`config.mk`:
```
export PLATFORM = asap7
export DESIGN_NAME = multicycle_controller
export DESIGN_NICKNAME = d
export VERILOG_FILES = /design/src/rtl/multicycle_controller.sv
export SDC_FILE = /design/constraint.sdc
export NUM_CORES = 1
export LEC_CHECK = 0
export ABC_CLOCK_PERIOD_IN_PS = 565
export BUFFER_PORTS_ARGS = -buffer_cell BUFx3_ASAP7_75t_R
export CAP_MARGIN = 0
export CORE_ASPECT_RATIO = 0.7
export CORE_MARGIN = 1
export CORE_UTILIZATION = 58
export CORNER = TC
export DETAILED_ROUTE_END_ITERATION = 6
export HOLD_SLACK_MARGIN = 12.0
export PLACE_DENSITY = 0.9
export SLEW_MARGIN = 20
export SYNTH_ARGS = -nofsm -noshare
export SYNTH_HDL_FRONTEND = slang
export SYNTH_SLANG_ARGS = --single-unit
export TNS_END_PERCENT = 30
```
`constraint.sdc`:
```
# times in ps, capacitances in fF
create_clock -name clk -period 565 [get_ports clk]
set_clock_uncertainty 20 [all_clocks]
set_input_delay 84.75 -clock clk [delete_from_list [all_inputs] [get_ports clk]]
set_output_delay 84.75 -clock clk [all_outputs]
set_load 2 [all_outputs]
```
`src/rtl/multicycle_controller.sv`:
```
// Multi-cycle sequencer for the RV32 add/addi/lw/sw/lui datapath: walks FETCH..WRITEBACK,
// handles memory request/ready handshakes, a bus watchdog, a retired counter and a sticky trap.
module multicycle_controller #(
  parameter int COUNT_W     = 32,
  parameter int MEM_TIMEOUT = 255
) (
  input  logic               clk,
  input  logic               rst,
  input  logic [31:0]        instructionCode,
  input  logic               imemReady,
  input  logic               dmemReady,
  output logic               imemReq,
  output logic               dmemReq,
  output logic               IRWEn,
  output logic               PCWEn,
  output logic [1:0]         ImmSel,
  output logic               RegWEn,
  output logic               BSel,
  output logic [3:0]         ALUSel,
  output logic               MemRW,
  output logic               WBSel,
  output logic               illegalInstr,
  output logic               busError,
  output logic [2:0]         stateOut,
  output logic [COUNT_W-1:0] retiredCount
);

  localparam int WAIT_W = (MEM_TIMEOUT > 0) ? $clog2(MEM_TIMEOUT + 1) : 1;

  localparam logic [6:0] OP_ADD  = 7'b0110011;
  localparam logic [6:0] OP_ADDI = 7'b0010011;
  localparam logic [6:0] OP_LW   = 7'b0000011;
  localparam logic [6:0] OP_SW   = 7'b0100011;
  localparam logic [6:0] OP_LUI  = 7'b0110111;

  typedef enum logic [2:0] {
    S_FETCH     = 3'd0,
    S_DECODE    = 3'd1,
    S_EXECUTE   = 3'd2,
    S_MEMORY    = 3'd3,
    S_WRITEBACK = 3'd4,
    S_TRAP      = 3'd5
  } state_t;

  state_t               state_q, state_d;
  logic [6:0]           opcode_q, opcode_d;
  logic [WAIT_W-1:0]    wait_q, wait_d, wait_next;
  logic [COUNT_W-1:0]   retired_q, retired_d;
  logic                 illegal_q, illegal_d;
  logic                 bus_err_q, bus_err_d;

  logic                 wait_inc;
  logic                 imem_req, dmem_req, ir_wen, pc_wen, reg_wen, mem_rw;
  logic                 b_sel, wb_sel;
  logic [1:0]           imm_sel;
  logic [3:0]           alu_sel;

  logic [1:0]           f_imm;
  logic                 f_bsel, f_wb;
  logic [3:0]           f_alu;
  logic                 is_sw, op_legal;

  logic                 unused_instr_bits;
  assign unused_instr_bits = ^instructionCode[31:7];

  // Datapath fields derived from the latched opcode; only meaningful once past DECODE.
  always_comb begin
    f_imm  = 2'b00;
    f_bsel = 1'b1;
    f_alu  = 4'b0010;
    f_wb   = 1'b1;
    case (opcode_q)
      OP_ADD:  f_bsel = 1'b0;
      OP_LW:   begin f_imm = 2'b01; f_wb = 1'b0; end
      OP_SW:   begin f_imm = 2'b10; f_wb = 1'b0; end
      OP_LUI:  begin f_imm = 2'b11; f_alu = 4'b0110; end
      default: ;
    endcase
  end

  assign is_sw    = (opcode_q == OP_SW);
  assign op_legal = (instructionCode[6:0] inside {OP_ADD, OP_ADDI, OP_LW, OP_SW, OP_LUI});

  always_comb begin
    state_d   = state_q;
    opcode_d  = opcode_q;
    retired_d = retired_q;
    illegal_d = illegal_q;
    bus_err_d = bus_err_q;
    wait_inc  = 1'b0;
    wait_next = wait_q + WAIT_W'(1);
    wait_d    = '0;
    imem_req  = 1'b0;
    dmem_req  = 1'b0;
    ir_wen    = 1'b0;
    pc_wen    = 1'b0;
    reg_wen   = 1'b0;
    mem_rw    = 1'b0;
    imm_sel   = 2'b00;
    b_sel     = 1'b0;
    alu_sel   = 4'b0000;
    wb_sel    = 1'b0;

    case (state_q)
      S_FETCH: begin
        imem_req = 1'b1;
        if (imemReady) begin
          ir_wen  = 1'b1;
          state_d = S_DECODE;
        end else begin
          wait_inc = 1'b1;
        end
      end
      S_DECODE: begin
        opcode_d = instructionCode[6:0];
        if (op_legal) begin
          state_d = S_EXECUTE;
        end else begin
          state_d   = S_TRAP;
          illegal_d = 1'b1;
        end
      end
      S_EXECUTE: begin
        imm_sel = f_imm;
        b_sel   = f_bsel;
        alu_sel = f_alu;
        wb_sel  = f_wb;
        state_d = (opcode_q == OP_LW || is_sw) ? S_MEMORY : S_WRITEBACK;
      end
      S_MEMORY: begin
        imm_sel  = f_imm;
        b_sel    = f_bsel;
        alu_sel  = f_alu;
        wb_sel   = f_wb;
        dmem_req = 1'b1;
        mem_rw   = is_sw;
        if (dmemReady) begin
          if (is_sw) begin
            pc_wen    = 1'b1;
            retired_d = retired_q + COUNT_W'(1);
            state_d   = S_FETCH;
          end else begin
            state_d = S_WRITEBACK;
          end
        end else begin
          wait_inc = 1'b1;
        end
      end
      S_WRITEBACK: begin
        imm_sel   = f_imm;
        b_sel     = f_bsel;
        alu_sel   = f_alu;
        wb_sel    = f_wb;
        reg_wen   = 1'b1;
        pc_wen    = 1'b1;
        retired_d = retired_q + COUNT_W'(1);
        state_d   = S_FETCH;
      end
      S_TRAP: ;
      default: state_d = S_TRAP;
    endcase

    // Watchdog only fires on a cycle still waiting, so a same-cycle ready always wins.
    if (wait_inc && (MEM_TIMEOUT != 0) && (wait_next == WAIT_W'(MEM_TIMEOUT))) begin
      state_d   = S_TRAP;
      bus_err_d = 1'b1;
    end
    if (wait_inc && (state_d == state_q)) begin
      wait_d = wait_next;
    end
  end

  always_ff @(posedge clk or posedge rst) begin
    if (rst) begin
      state_q   <= S_FETCH;
      opcode_q  <= '0;
      wait_q    <= '0;
      retired_q <= '0;
      illegal_q <= 1'b0;
      bus_err_q <= 1'b0;
    end else begin
      state_q   <= state_d;
      opcode_q  <= opcode_d;
      wait_q    <= wait_d;
      retired_q <= retired_d;
      illegal_q <= illegal_d;
      bus_err_q <= bus_err_d;
    end
  end

  // Every output is held low for as long as reset is asserted.
  assign imemReq      = imem_req & ~rst;
  assign dmemReq      = dmem_req & ~rst;
  assign IRWEn        = ir_wen & ~rst;
  assign PCWEn        = pc_wen & ~rst;
  assign RegWEn       = reg_wen & ~rst;
  assign MemRW        = mem_rw & ~rst;
  assign BSel         = b_sel & ~rst;
  assign WBSel        = wb_sel & ~rst;
  assign ImmSel       = rst ? 2'b00 : imm_sel;
  assign ALUSel       = rst ? 4'b0000 : alu_sel;
  assign illegalInstr = illegal_q & ~rst;
  assign busError     = bus_err_q & ~rst;
  assign stateOut     = rst ? 3'd0 : state_q;
  assign retiredCount = rst ? '0 : retired_q;

endmodule

```
==> results.md, run 1 <==
Run:
- The reported max-cap violation count is 0.

Yosys:
- The most frequent cell after synthesis is DFFASRHQNx1_ASAP7_75t_R.
- In this run the mean area of a mapped cell was 0.151 sq um.
- By count the netlist is led by 52 x DFFASRHQNx1_ASAP7_75t_R, 46 x NOR2x1_ASAP7_75t_R, 30 x XOR2x2_ASAP7_75t_R, 22 x OR4x1_ASAP7_75t_R, 17 x NAND2x1_ASAP7_75t_R.
- The cell count after synthesis came out at approximately 290.
- In the synthesized netlist the async set-or-reset flop fraction comes to 100%.
- For this run, the number of Yosys warnings is 1.
- The most used flip-flop cell after synthesis is DFFASRHQNx1_ASAP7_75t_R.
- Sorting the synthesized cells by area gives the leading types as DFFASRHQNx1_ASAP7_75t_R 45%, XOR2x2_ASAP7_75t_R 11%, NOR2x1_ASAP7_75t_R 9.3%.
- The cell area after synthesis is about 43 sq um.
- The number of distinct library cells after synthesis is 29.
- The register bit count reported by yosys is 52.
- After synthesis, the largest area contributor takes up 45.4% of total cell area.
- The largest area contributor in the synthesized netlist is DFFASRHQNx1_ASAP7_75t_R.
- After synthesis, flip-flops and latches occupy 45.4% of the total area.

Drt:
- For this block, the routed nets add up to about 780 um of wire.
- The number of DRC violations after detailed-routing iteration 0 is 56.
- The routed layout has 3075 vias.
- The detailed-routing iteration count for the pre-antenna-repair pass is 4.
- Dividing the detail-routed wire length by the instance count gives about 1.7 um.
- In the routed design, unresolved DRC markers number 0.
- The post-detailed-route count of antenna-violating nets is 0.
- Using the TritonRoute via totals, the vias-per-cell ratio works out to 6.91.

STA:
- The headroom to the max-slew limit is between 40% and 50%.
- Static timing analysis puts the maximum clock frequency at 2.16 GHz.
- At the pin with the least slew margin, the transition time is 161 ps.
- In the finished design, the share of the clock period the worst path needs comes to 81.8%.
- The slack of the critical path is 103 ps.
- Setup repair after global routing left no endpoint under its margin.
- The worst hold-check slack is ~22 ps.
- The number of hold violations in the final report came to 0.
- The number of setup violations in the final report is 0.
- The count of pins over their slew limit was 0.
- The post-route minimum period is 462 ps.
- The sum of negative setup slack is 0 ps.

Worst hold path:
- The classification of the worst-slack hold path is input pin to flip-flop.

Power and ir drop:
- The power density normalized to cell area is 2330 nW/um^2.
- The largest vdd supply drop is 1010 uV.
- The leakage power total is between 0.04 and 0.05 uW.

Floorplan:
- The number of cell rows is 26.
- The floorplan step defined a die boundary enclosing 114 sq um.
- The die is 12.3 um wide.
- The region available for standard cell placement spans 72.4 sq um.
- Once the floorplan was initialized, standard cells occupied 60.0% of the core.
- The die boundary height is 9.24 um.
- During I/O placement, the number of pins put on the boundary was between 80 and 90.

CTS:
- The clock tree from TritonCTS is built.
- Post-CTS repair changed the size of 0 cells.
- In this run the deepest clock path goes through 2 buffers.
- The number of clock buffers added by TritonCTS is 5.
- The number of hold buffers added after CTS is 0.
- Clock-pin slew was measured on the worst setup and hold paths at 44 ps.
- The library cell used as clock root buffer is BUFx2_ASAP7_75t_R.
- The post-CTS setup buffer count is 0.
- CTS saw 52 sinks.
- For the worst-skew pair, the clock arrives at the later sink with an insertion delay of 57 ps.
- The number of H-tree levels is 2.

Setup path:
- The startpoint kind of the worst setup timing path is a flip-flop.
- The cell count of the worst reg-to-reg path is 6.
- The data arrival time of the critical path is 358 ps.
- Following the worst setup path forward leads to its endpoint at ImmSel[0].
- The largest fanout of any net on the critical path is 13.
- The launch point of the critical path is state_q[0]$_DFF_PP0_.
- The type of the setup path with the least slack is flip-flop to primary output.
- STA classifies the critical path endpoint as a primary output.
- For the worst setup path, the data required time is 460 ps.
- In this run the critical register-to-register path is captured at retired_q[25]$_DFFE_PP0P_.
- The setup check on the worst reg-to-reg path leaves a slack of 143 ps.
- The start of the worst register-to-register path is state_q[2]$_DFF_PP0_.

Global route:
- Entering global routing, the biggest net connects between 40 and 50 pins.
- The number of global-route vias before repair is 2807.
- The wire length of the first global-routing pass is roughly 1300 um.
- The total congestion overflow is 0.
- Global routing consumed, over all layers together, 8.53% of the routing resources.

Final layout:
- The sequential cells in the finished layout cover a total of between 15 and 20 sq um.
- The filler cells instantiated in the layout total roughly 400.
- Cells with a size suffix above 1 make up between 30% and 40% of the layout.
- The number of nets in the layout is 428.
- The utilization after layout is between 70 and 80%.
- The area of the multi-input gates is 21.9 sq um.
- Relative to the synthesized area, the layout overhead comes to 20.0%.
- The final antenna diode count is 0.

Place:
- The routability-driven placement congestion ratio is 0.564.
- Timing analysis after detailed placement gives a worst setup slack of roughly 150 ps.
- The number of buffer cells added on primary ports is 59.
- The total half-perimeter wirelength after legalization and detailed placement is 601 um.

Run status:
- The run finished with clean final reports.
## worst min path at each step
stage,from,to,slack [ps],cells past startpoint
after CTS,instructionCode[4],opcode_q[4]$_DFFE_PP0P_,20,2
after global placement,illegal_q$_DFFE_PP0P_,illegal_q$_DFFE_PP0P_,37,1
after global routing,instructionCode[6],opcode_q[6]$_DFFE_PP0P_,17,2
after floorplan,illegal_q$_DFFE_PP0P_,illegal_q$_DFFE_PP0P_,35,1
after detailed placement,illegal_q$_DFFE_PP0P_,illegal_q$_DFFE_PP0P_,37,1
final,instructionCode[1],opcode_q[1]$_DFFE_PP0P_,22,2
## through the flow
| stage | instance area, sq um | std cells | power [uW] |
|---|---|---|---|
| floorplan | 45.7 | 339 | 70.3 |
| global placement | 51.5 | 437 | 73.5 |
| detailed placement | 51.5 | 437 | 73.6 |
| CTS | 52.1 | 445 | 122 |
| global route | 52.1 | 445 | 125 |
| finish | 52.1 | 445 | 121 |
## registers in the layout, summed over array words and instances, names as in the netlist
signal,count
bus_err_q,1
illegal_q,1
opcode_q,7
retired_q,32
state_q,3
wait_q,8
## cells by family (layout without fill, tap and decap cells)
kind of cell,after synthesis,count (layout),synth area share (%)
flops,52,52,45.4
buf+inv,28,82,4.06
xor+xnor,32,32,11.8
simple gates,143,143,30.7
other cells,2,54,0.201
compound gates,30,30,7.85
## area by class of cell
type,instances,share of cell area [%]
clock buffers,8,1.31
inverters,12,1.03
multi-input cells,205,42.0
flip-flops and latches,52,37.8
well taps,52,2.91
tie cells,54,4.53
repair buffers,62,10.4
## cell usage in the layout (no fill, tap or decap), drive strengths merged
cell type / instances
OR4: 22
AND5: 3
AND4: 8
OA211: 1
INV: 12
TIEHI: 52
XOR2: 30
NAND2: 17
AO22: 1
AO21: 5
AND3: 5
OAI21: 7
OA21: 9
XNOR2: 2
AO32: 2
NOR2: 46
AOI221: 1
BUF: 70
OR2: 6
DFFASRHQN: 52
AOI21: 1
NOR3: 1
OR5: 8
AND2: 10
OR3: 17
AO221: 3
TIELO: 2
## worst max-delay path, stage by stage, from the launching register on
cell and delay (ps):
DFFASRHQNx1_ASAP7_75t_R 109, NAND2x1_ASAP7_75t_R 42, OR2x2_ASAP7_75t_R 31, AO21x1_ASAP7_75t_R 33
INVx1_ASAP7_75t_R 20, AND3x1_ASAP7_75t_R 21, OR2x2_ASAP7_75t_R 22, BUFx3_ASAP7_75t_R 19
## metal layers
metal	track usage, %	routed length [um]	vias to the layer above
M7	0	0	-
M3	15.7	374	189
M6	0	0	0
M1	-	-	1146
M2	20.9	291	1693
M5	2.73	28	0
M4	2.78	81	47
## where the power goes
group          leakage (uW)  switching (uW)  total [uW]  internal (uW)
registers           0.00754               0        60.1           60.1
clock network      0.000716            31.8        50.2           18.4
logic                0.0336            8.40        11.0           2.58
Note: power is estimated with default switching activity, not from simulation.
==> inputs of run 2 (changes only) <==
ABC_AREA = 1   (was not set)
ABC_CLOCK_PERIOD_IN_PS = 450   (was 565)
CORE_UTILIZATION = 56   (was 58)
PLACE_DENSITY = 0.86   (was 0.9)
clock period = 450 ps   (was 565 ps; I/O delays follow)
==> results.md, run 2 <==
STA:
- The fmax is ~2.3 GHz.
- The part of the cycle the worst path needs is 95.9%.
- The post-route minimum period is roughly 430 ps.
- RSZ-0062 raised after global routing: false (unchanged).
- The count of pins over their slew limit is 0 (unchanged).
- The number of hold violations in the final report came to 0 (unchanged).
- The transition at the pin with the smallest max-transition slack is 164 ps (was 161 ps).
- The sum of negative setup slack was 0 ps (unchanged).
- The headroom to the max-slew limit was 48.7% (was 49.6%).
- The worst hold-check slack is 19.2 ps (was 22.2 ps).
- The number of setup violations in the final report is 0 (unchanged).

CTS:
- The post-CTS setup buffer count is 0 (unchanged).
- The count of clock tree sinks came to 52 (unchanged).
- The clock tree from TritonCTS is built (unchanged).
- The number of gates resized after cts was 0 (unchanged).
- The worst-skew pair later-pin latency is 60 ps (was 57 ps).
- The maximum clock path buffer count is 2 (unchanged).
- The number of H-tree levels came to 2 (unchanged).
- The library cell used as clock root buffer is BUFx4_ASAP7_75t_R (was BUFx2_ASAP7_75t_R).
- The clock slew at the register clock pins of the worst setup and hold paths came to 31 ps (was 44 ps).
- The total clock buffers created by CTS was 5 (unchanged).

Floorplan:
- The placeable core region is 84.5 sq um (was 72.4 sq um).
- The number of primary I/O pins was 87 (unchanged).
- The chip width is 13.3 um (was 12.3 um).
- The initial cell density of the core came to 58.7% (was 60.0%).
- The die boundary height is 9.88 um (was 9.24 um).
- The number of cell rows came to 28 (was 26).
- The area of the die came to 131 sq um (was 114 sq um).

Drt:
- The post-detailed-route count of antenna-violating nets is 0 (unchanged).
- The detailed-routing iteration count for the pre-antenna-repair pass was 4 (unchanged).
- The average wire length per cell after detail routing came to 1.61 um (was 1.74 um).
- The number of DRC violations after detailed-routing iteration 0 is 74 (was 56).
- The number of design rule violations left after detail routing is 0 (unchanged).
- The via density per instance is 6.11 (was 6.91).
- The via total after detailed routing was 3163 (was 3075).
- The final wirelength is 835 um (was 776 um).

Setup path:
- The startpoint kind of the worst setup timing path was a flip-flop (unchanged).
- The data arrival time of the critical path is 344 ps (was 358 ps).
- The required time of the critical path was 363 ps (was 460 ps).
- The largest fanout of any net on the critical path is 5 (was 13).
- The type of the setup path with the least slack is flip-flop to primary output (unchanged).
- The peak per-stage delay on the critical path is 98 ps (was 109 ps).
- List of cells traversed by the critical path: NAND2x2, NOR2x1, INVx1, AO21x1, NOR2x1, AND2x2, AO21x1, BUFx3 (was NAND2x1, OR2x2, AO21x1, INVx1, AND3x1, OR2x2, BUFx3).
- The critical-path cell with the highest stage delay is DFFASRHQNx1_ASAP7_75t_R (unchanged).
- The endpoint type of the worst setup path is a primary output (unchanged).

Yosys:
- The register area share after synthesis was 39.7% (was 45.4%).
- The share of async-settable or async-resettable flops after synthesis is 100% (unchanged).
- The number of distinct library cells after synthesis came to 35 (was 29).
- Top cells by area, synth: DFFASRHQNx1_ASAP7_75t_R 40%, NOR2x1_ASAP7_75t_R 13%, XOR2x2_ASAP7_75t_R 6.5% (was DFFASRHQNx1_ASAP7_75t_R 45%, XOR2x2_ASAP7_75t_R 11%, NOR2x1_ASAP7_75t_R 9.3%).
- The most frequent cell after synthesis is NOR2x1_ASAP7_75t_R (was DFFASRHQNx1_ASAP7_75t_R).
- The most used flip-flop cell after synthesis is DFFASRHQNx1_ASAP7_75t_R (unchanged).
- Most common library cells after synthesis: 75 x NOR2x1_ASAP7_75t_R, 52 x DFFASRHQNx1_ASAP7_75t_R, 40 x INVx1_ASAP7_75t_R, 20 x NAND2x1_ASAP7_75t_R, 20 x XOR2x2_ASAP7_75t_R (was 52 x DFFASRHQNx1_ASAP7_75t_R, 46 x NOR2x1_ASAP7_75t_R, 30 x XOR2x2_ASAP7_75t_R, 22 x OR4x1_ASAP7_75t_R, 17 x NAND2x1_ASAP7_75t_R).
- The cell area after synthesis is 49.6 sq um (was 43.5 sq um).
- The proportion of netlist area held by the largest area contributor is 39.7% (was 45.4%).
- The post-synthesis area per instance came to 0.143 sq um (was 0.151 sq um).
- The post-synthesis instance total is 346 (was 287).
- The largest area contributor in the synthesized netlist is DFFASRHQNx1_ASAP7_75t_R (unchanged).
- The total number of yosys warnings is 1 (unchanged).
- The register bit count reported by yosys is 52 (unchanged).

Final layout:
- The number of standard cells in the layout, taps in and fillers out is 518 (was 445).
- The area of all placed cells without fillers was 58.8 sq um (was 52.1 sq um).
- Most used cells in the layout excluding fill and tap cells: 75 x NOR2x1_ASAP7_75t_R, 62 x BUFx3_ASAP7_75t_R, 52 x DFFASRHQNx1_ASAP7_75t_R, 52 x TIEHIx1_ASAP7_75t_R, 39 x INVx1_ASAP7_75t_R (was 62 x BUFx3_ASAP7_75t_R, 52 x DFFASRHQNx1_ASAP7_75t_R, 52 x TIEHIx1_ASAP7_75t_R).
- The final-layout fill cell count is 450 (was 398).
- The commonest non-fill, non-tap cell in the layout is NOR2x1_ASAP7_75t_R (was BUFx3_ASAP7_75t_R).
- The share of final-layout standard cells stronger than drive strength 1 came to 30.3% (was 33.1%).
- The final antenna diode count is 0 (unchanged).
- The flip-flop count of the largest register after layout is 32 (unchanged).
- The signed area change from the synthesized netlist to the final layout is 18.5% (was 20.0%).
- The top register by number of flip-flops is retired_q (unchanged).
- The number of nets in the layout is 497 (was 428).
- Registers with the most flip-flops: retired_q (32), wait_q (8), opcode_q (7) (unchanged).

Place:
- The placed standard-cell area is 57.5 sq um (was 51.5 sq um).
- The routability-driven placement congestion ratio is 0.547 (was 0.564).
- The number of buffer cells added on primary ports is 59 (unchanged).
- The placed instance count came to 503 (was 437).
- The total half-perimeter wirelength after legalization and detailed placement came to 652 um (was 601 um).

Worst hold path:
- The classification of the worst-slack hold path is input pin to flip-flop (unchanged).

Power and ir drop:
- The leakage power total was 0.0474 uW (was 0.0419 uW).
- The largest vdd supply drop is 1840 uV (was 1010 uV).
- The power density normalized to cell area was 3110 nW/um^2 (was 2330 nW/um^2).
- The total power consumption of the routed design is 183 uW (was 121 uW).

Run status:
- Status: finished, final reports clean (unchanged).

Global route:
- The global router's overall resource usage is 8.13% (was 8.53%).
- The maximum number of pins on one net before global-route repair came to 53 (was 42).
- The wire length of the first global-routing pass is 1410 um (was 1290 um).
- The total congestion overflow is 0 (unchanged).
- The number of global-route vias before repair came to 3029 (was 2807).

Run:
- The reported max-cap violation count came to 0 (unchanged).
run 2: cell count changes in the layout (fill, tap and decap cells not counted), moves of 8 or more:
cell,previous run,this run
INVx1_ASAP7_75t_R,11,39
XOR2x2_ASAP7_75t_R,30,20
OR4x1_ASAP7_75t_R,22,2
OR5x1_ASAP7_75t_R,8,0
NOR2x1_ASAP7_75t_R,46,75
NAND3x1_ASAP7_75t_R,0,8
NOR3x1_ASAP7_75t_R,1,16
run 2: area by class of cell:
class                           count  area (sq um)  share of cell area (%)
Tap cell                           56          1.63                    2.78
Clock inverter                      3         0.277                   0.471
Inverter                           44          2.08                    3.55
Timing Repair Buffer               69          5.93                    10.1
Clock buffer                        5         0.510                   0.868
Sequential cell                    52          19.7                    33.5
Tie cell                           54          2.36                    4.02
Multi-Input combinational cell    235          26.3                    44.7
run 2: worst paths after layout:
kind	slack (ps)	end	cells past startpoint	start
max	18	ImmSel[1]	8	state_q[0]$_DFF_PP0_
min	19	opcode_q[6]$_DFFE_PP0P_	3	instructionCode[6]
max reg2reg	65	retired_q[18]$_DFFE_PP0P_	8	state_q[0]$_DFF_PP0_
min reg2reg	36	bus_err_q$_DFFE_PP0P_	1	bus_err_q$_DFFE_PP0P_
max in group asynchronous	326	retired_q[18]$_DFFE_PP0P_	3	rst
min in group asynchronous	37	state_q[1]$_DFF_PP0_	3	rst
run 2: cells by family after synthesis:
kind of cell | after synthesis | share of synthesized area [%]
compound gates | 30 | 6.32
simple gates | 174 | 36.5
xor+xnor | 31 | 10.2
flops | 52 | 39.7
other cells | 2 | 0.176
buf+inv | 57 | 7.14
run 2: per-layer routing:
metal	GRT usage [%]	routed length [um]
M7	0	0
M6	0	0
M5	1.98	28
M4	2.58	76
M3	15.7	401
M2	19.5	328
run 2: critical path, delay by kind of cell (launching register included):
| kind | cells | cell delay, ps |
|---|---|---|
| and+or+nand+nor | 4 | 99 |
| DFF | 1 | 98 |
| AOI/OAI and AO/OA | 2 | 55 |
| buffers and inverters | 2 | 32 |
run 2: repair_timing:
item | CTS | global route
hold endpoints to repair | 7 | 0
hold buffers | 7 | 0
endpoints found under the setup margin | 0 | 0
run 2: through the flow:
step	worst slack, ps	utilization, %
6_report	18.4	69.6
3_3_place_gp	76.8	68.0
5_1_grt	7.52	69.6
4_1_cts	19.0	69.6
3_5_place_dp	73.8	68.0
2_1_floorplan	50.6	-
run 2: where the power goes:
| group | switching, uW | leakage (uW) | internal (uW) |
|---|---|---|---|
| Clock | 46.7 | 0.000929 | 24.0 |
| Sequential | 0 | 0.00877 | 90.8 |
| Combinational | 13.8 | 0.0377 | 7.47 |
==> inputs of run 3 (changes only) <==
ABC_AREA = not set   (was 1)
CORE_MARGIN = not set   (was 1)
CORE_UTILIZATION = 54   (was 56)
PLACE_DENSITY = 0.85   (was 0.86)
==> results.md, run 3 (synthesis gave the netlist of run 1 again) <==
Run status:
- Status: finished, final reports clean (unchanged).

Final layout:
- The flip-flop count of the largest register after layout is 32 (unchanged).
- The share of final-layout standard cells stronger than drive strength 1 is 35.3% (was 30.3%).
- The area of all placed cells without fillers is 53.6 sq um (was 58.8 sq um).
- The top register by number of flip-flops is retired_q (unchanged).
- The number of nets in the layout is 440 (was 497).
- The number of standard cells in the layout, taps in and fillers out was 459 (was 518).
- Most used cells in the layout excluding fill and tap cells: 67 x BUFx3_ASAP7_75t_R, 52 x DFFASRHQNx1_ASAP7_75t_R, 52 x TIEHIx1_ASAP7_75t_R (was 75 x NOR2x1_ASAP7_75t_R, 62 x BUFx3_ASAP7_75t_R, 52 x DFFASRHQNx1_ASAP7_75t_R, 52 x TIEHIx1_ASAP7_75t_R, 39 x INVx1_ASAP7_75t_R).
- The final antenna diode count is 0 (unchanged).
- The commonest non-fill, non-tap cell in the layout was BUFx3_ASAP7_75t_R (was NOR2x1_ASAP7_75t_R).
- The signed area change from the synthesized netlist to the final layout came to 23.2% (was 18.5%).
- Registers with the most flip-flops: retired_q (32), wait_q (8), opcode_q (7) (unchanged).

Setup path:
- The largest fanout of any net on the critical path is 21 (was 5).
- The cell count of the worst reg-to-reg path came to 5 (was 8).
- The data arrival time of the critical path came to 326 ps (was 344 ps).
- The required time of the critical path is 363 ps (about the same).
- The peak per-stage delay on the critical path is 86 ps (was 98 ps).
- List of cells traversed by the critical path: INVx1, AND3x1, AO22x2, NOR2x1, BUFx3 (was NAND2x2, NOR2x1, INVx1, AO21x1, NOR2x1, AND2x2, AO21x1, BUFx3).
- The critical-path cell with the highest stage delay is DFFASRHQNx1_ASAP7_75t_R (unchanged).
- The endpoint type of the worst setup path is a primary output (unchanged).
- The startpoint kind of the worst setup timing path is a flip-flop (unchanged).
- The type of the setup path with the least slack is flip-flop to primary output (unchanged).

CTS:
- The number of H-tree levels is 2 (unchanged).
- The maximum clock path buffer count is 2 (unchanged).
- The clock tree from TritonCTS is built (unchanged).
- The clock slew at the register clock pins of the worst setup and hold paths came to 28 ps (was 31 ps).
- The total clock buffers created by CTS is 5 (unchanged).
- The count of clock tree sinks is 52 (unchanged).
- The library cell used as clock root buffer is BUFx4_ASAP7_75t_R (unchanged).
- The worst-skew pair later-pin latency is 58 ps (was 60 ps).

Global route:
- The number of global-route vias before repair came to 2827 (was 3029).
- The wire length of the first global-routing pass is 1320 um (was 1410 um).
- The maximum number of pins on one net before global-route repair is 53 (unchanged).
- The total congestion overflow is 0 (unchanged).
- The global router's overall resource usage is 8.30% (was 8.13%).

Drt:
- The via total after detailed routing is 3075 (was 3163).
- The post-detailed-route count of antenna-violating nets is 0 (unchanged).
- The routed length on M2 is 314 um (was 328 um).
- The sum of M3 wire segment lengths after detailed routing came to 380 um (was 401 um).
- The number of DRC violations after detailed-routing iteration 0 is 87 (was 74).
- The via density per instance is 6.70 (was 6.11).
- The number of design rule violations left after detail routing came to 0 (unchanged).
- The topmost layer with routed signal wires is M5 (unchanged).
- The final wirelength was 808 um (was 835 um).
- The detailed-routed wire length on M4 is 81 um (was 76 um).
- The detailed-routing iteration count for the pre-antenna-repair pass is 4 (unchanged).
- The average wire length per cell after detail routing came to 1.76 um (was 1.61 um).

Power and ir drop:
- The total power consumption of the routed design is 179 uW (was 183 uW).
- The leakage power total came to 0.0442 uW (was 0.0474 uW).
- The largest vdd supply drop is 1880 uV (was 1840 uV).
- The power density normalized to cell area came to 3340 nW/um^2 (was 3110 nW/um^2).

Place:
- The number of buffer cells added on primary ports came to 59 (unchanged).
- The placed standard-cell area is 51.8 sq um (was 57.5 sq um).
- The placed instance count is 442 (was 503).
- The routability-driven placement congestion ratio is 0.557 (was 0.547).
- The total half-perimeter wirelength after legalization and detailed placement was 610 um (was 652 um).

STA:
- The count of pins over their slew limit is 0 (unchanged).
- The worst hold-check slack is 24.0 ps (was 19.2 ps).
- The post-route minimum period was 413 ps (was 432 ps).
- RSZ-0062 raised after global routing: false (unchanged).
- The fmax came to 2.42 GHz (was 2.32 GHz).
- The transition at the pin with the smallest max-transition slack came to 161 ps (was 164 ps).
- The number of setup violations in the final report is 0 (unchanged).
- The number of hold violations in the final report is 0 (unchanged).
- The part of the cycle the worst path needs is 91.8% (was 95.9%).
- The sum of negative setup slack is 0 ps (unchanged).
- The headroom to the max-slew limit is 49.6% (was 48.7%).

Worst hold path:
- The classification of the worst-slack hold path is input pin to flip-flop (unchanged).
- The cell depth of the worst min-delay path came to 3 (unchanged).

Floorplan:
- The chip width is 12.7 um (was 13.3 um).
- The die boundary height came to 9.51 um (was 9.88 um).
- The placeable core region is 77.9 sq um (was 84.5 sq um).
- The area of the die was 121 sq um (was 131 sq um).
- The initial cell density of the core is 55.8% (was 58.7%).
- The number of primary I/O pins is 87 (unchanged).
- The number of cell rows is 27 (was 28).

Run:
- The reported max-cap violation count came to 0 (unchanged).
==> run 3: cell count changes in the layout (fill, tap and decap cells not counted), moves of 8 or more <==
cell,before,now
INVx1_ASAP7_75t_R,39,11
NAND3x1_ASAP7_75t_R,8,0
NOR2x1_ASAP7_75t_R,75,46
NOR3x1_ASAP7_75t_R,16,1
OR4x1_ASAP7_75t_R,2,22
OR5x1_ASAP7_75t_R,0,8
XOR2x2_ASAP7_75t_R,20,30
==> run 3: worst paths after layout <==
check                                          from                   endpoint  slack [ps]
max in group asynchronous                       rst  retired_q[31]$_DFFE_PP0P_         309
min                              instructionCode[0]    opcode_q[0]$_DFFE_PP0P_          24
max reg2reg                retired_q[0]$_DFFE_PP0P_  retired_q[28]$_DFFE_PP0P_          67
max                            state_q[0]$_DFF_PP0_                      PCWEn          37
min in group asynchronous                       rst       state_q[0]$_DFF_PP0_          52
min reg2reg                   illegal_q$_DFFE_PP0P_      illegal_q$_DFFE_PP0P_          36
==> run 3: cell type report <==
cell class                      count  area, sq um
Tap cell                           54         1.57
Tie cell                           54         2.36
Sequential cell                    52         19.7
Timing Repair Buffer               74         6.37
Inverter                           12        0.539
Fill cell                         419         24.4
Multi-Input combinational cell    205         21.9
Clock buffer                        8         1.09
==> run 3: worst max-delay path: cells and delay by family (launching register included) <==
kind                   cells  cell delay (ps)
flip-flops                 1               86
buffers and inverters      2               61
AND/OR/NAND/NOR            2               59
AO/OA/AOI/OAI              1               55
==> run 3: what timing repair did <==
action	in CTS	in global routing
endpoints found under the hold margin	7	0
gates resized for setup	1	0
setup buffers	0	2
hold buffers	7	0
endpoints found under the setup margin	1	1
==> run 3: power breakdown <==
part,internal [uW],switching [uW]
Sequential,75.9,0
Combinational,3.96,11.0
Clock,46.2,41.8
==> run 3: per-layer routing <==
metal | track usage (%) | vias up
M5 | 2.47 | 0
M6 | 0 | 0
M2 | 20.3 | 1677
M7 | 0 | -
M4 | 2.81 | 36
M1 | - | 1170
M3 | 15.2 | 192
==> run 3: metrics by stage <==
step | setup WS, ps | utilization [%]
3_3_place_gp | 60.8 | 66.4
5_1_grt | 21.9 | 68.7
4_1_cts | 16.9 | 68.5
6_report | 36.7 | 68.7
2_1_floorplan | 40.9 | -
3_5_place_dp | 55.5 | 66.4
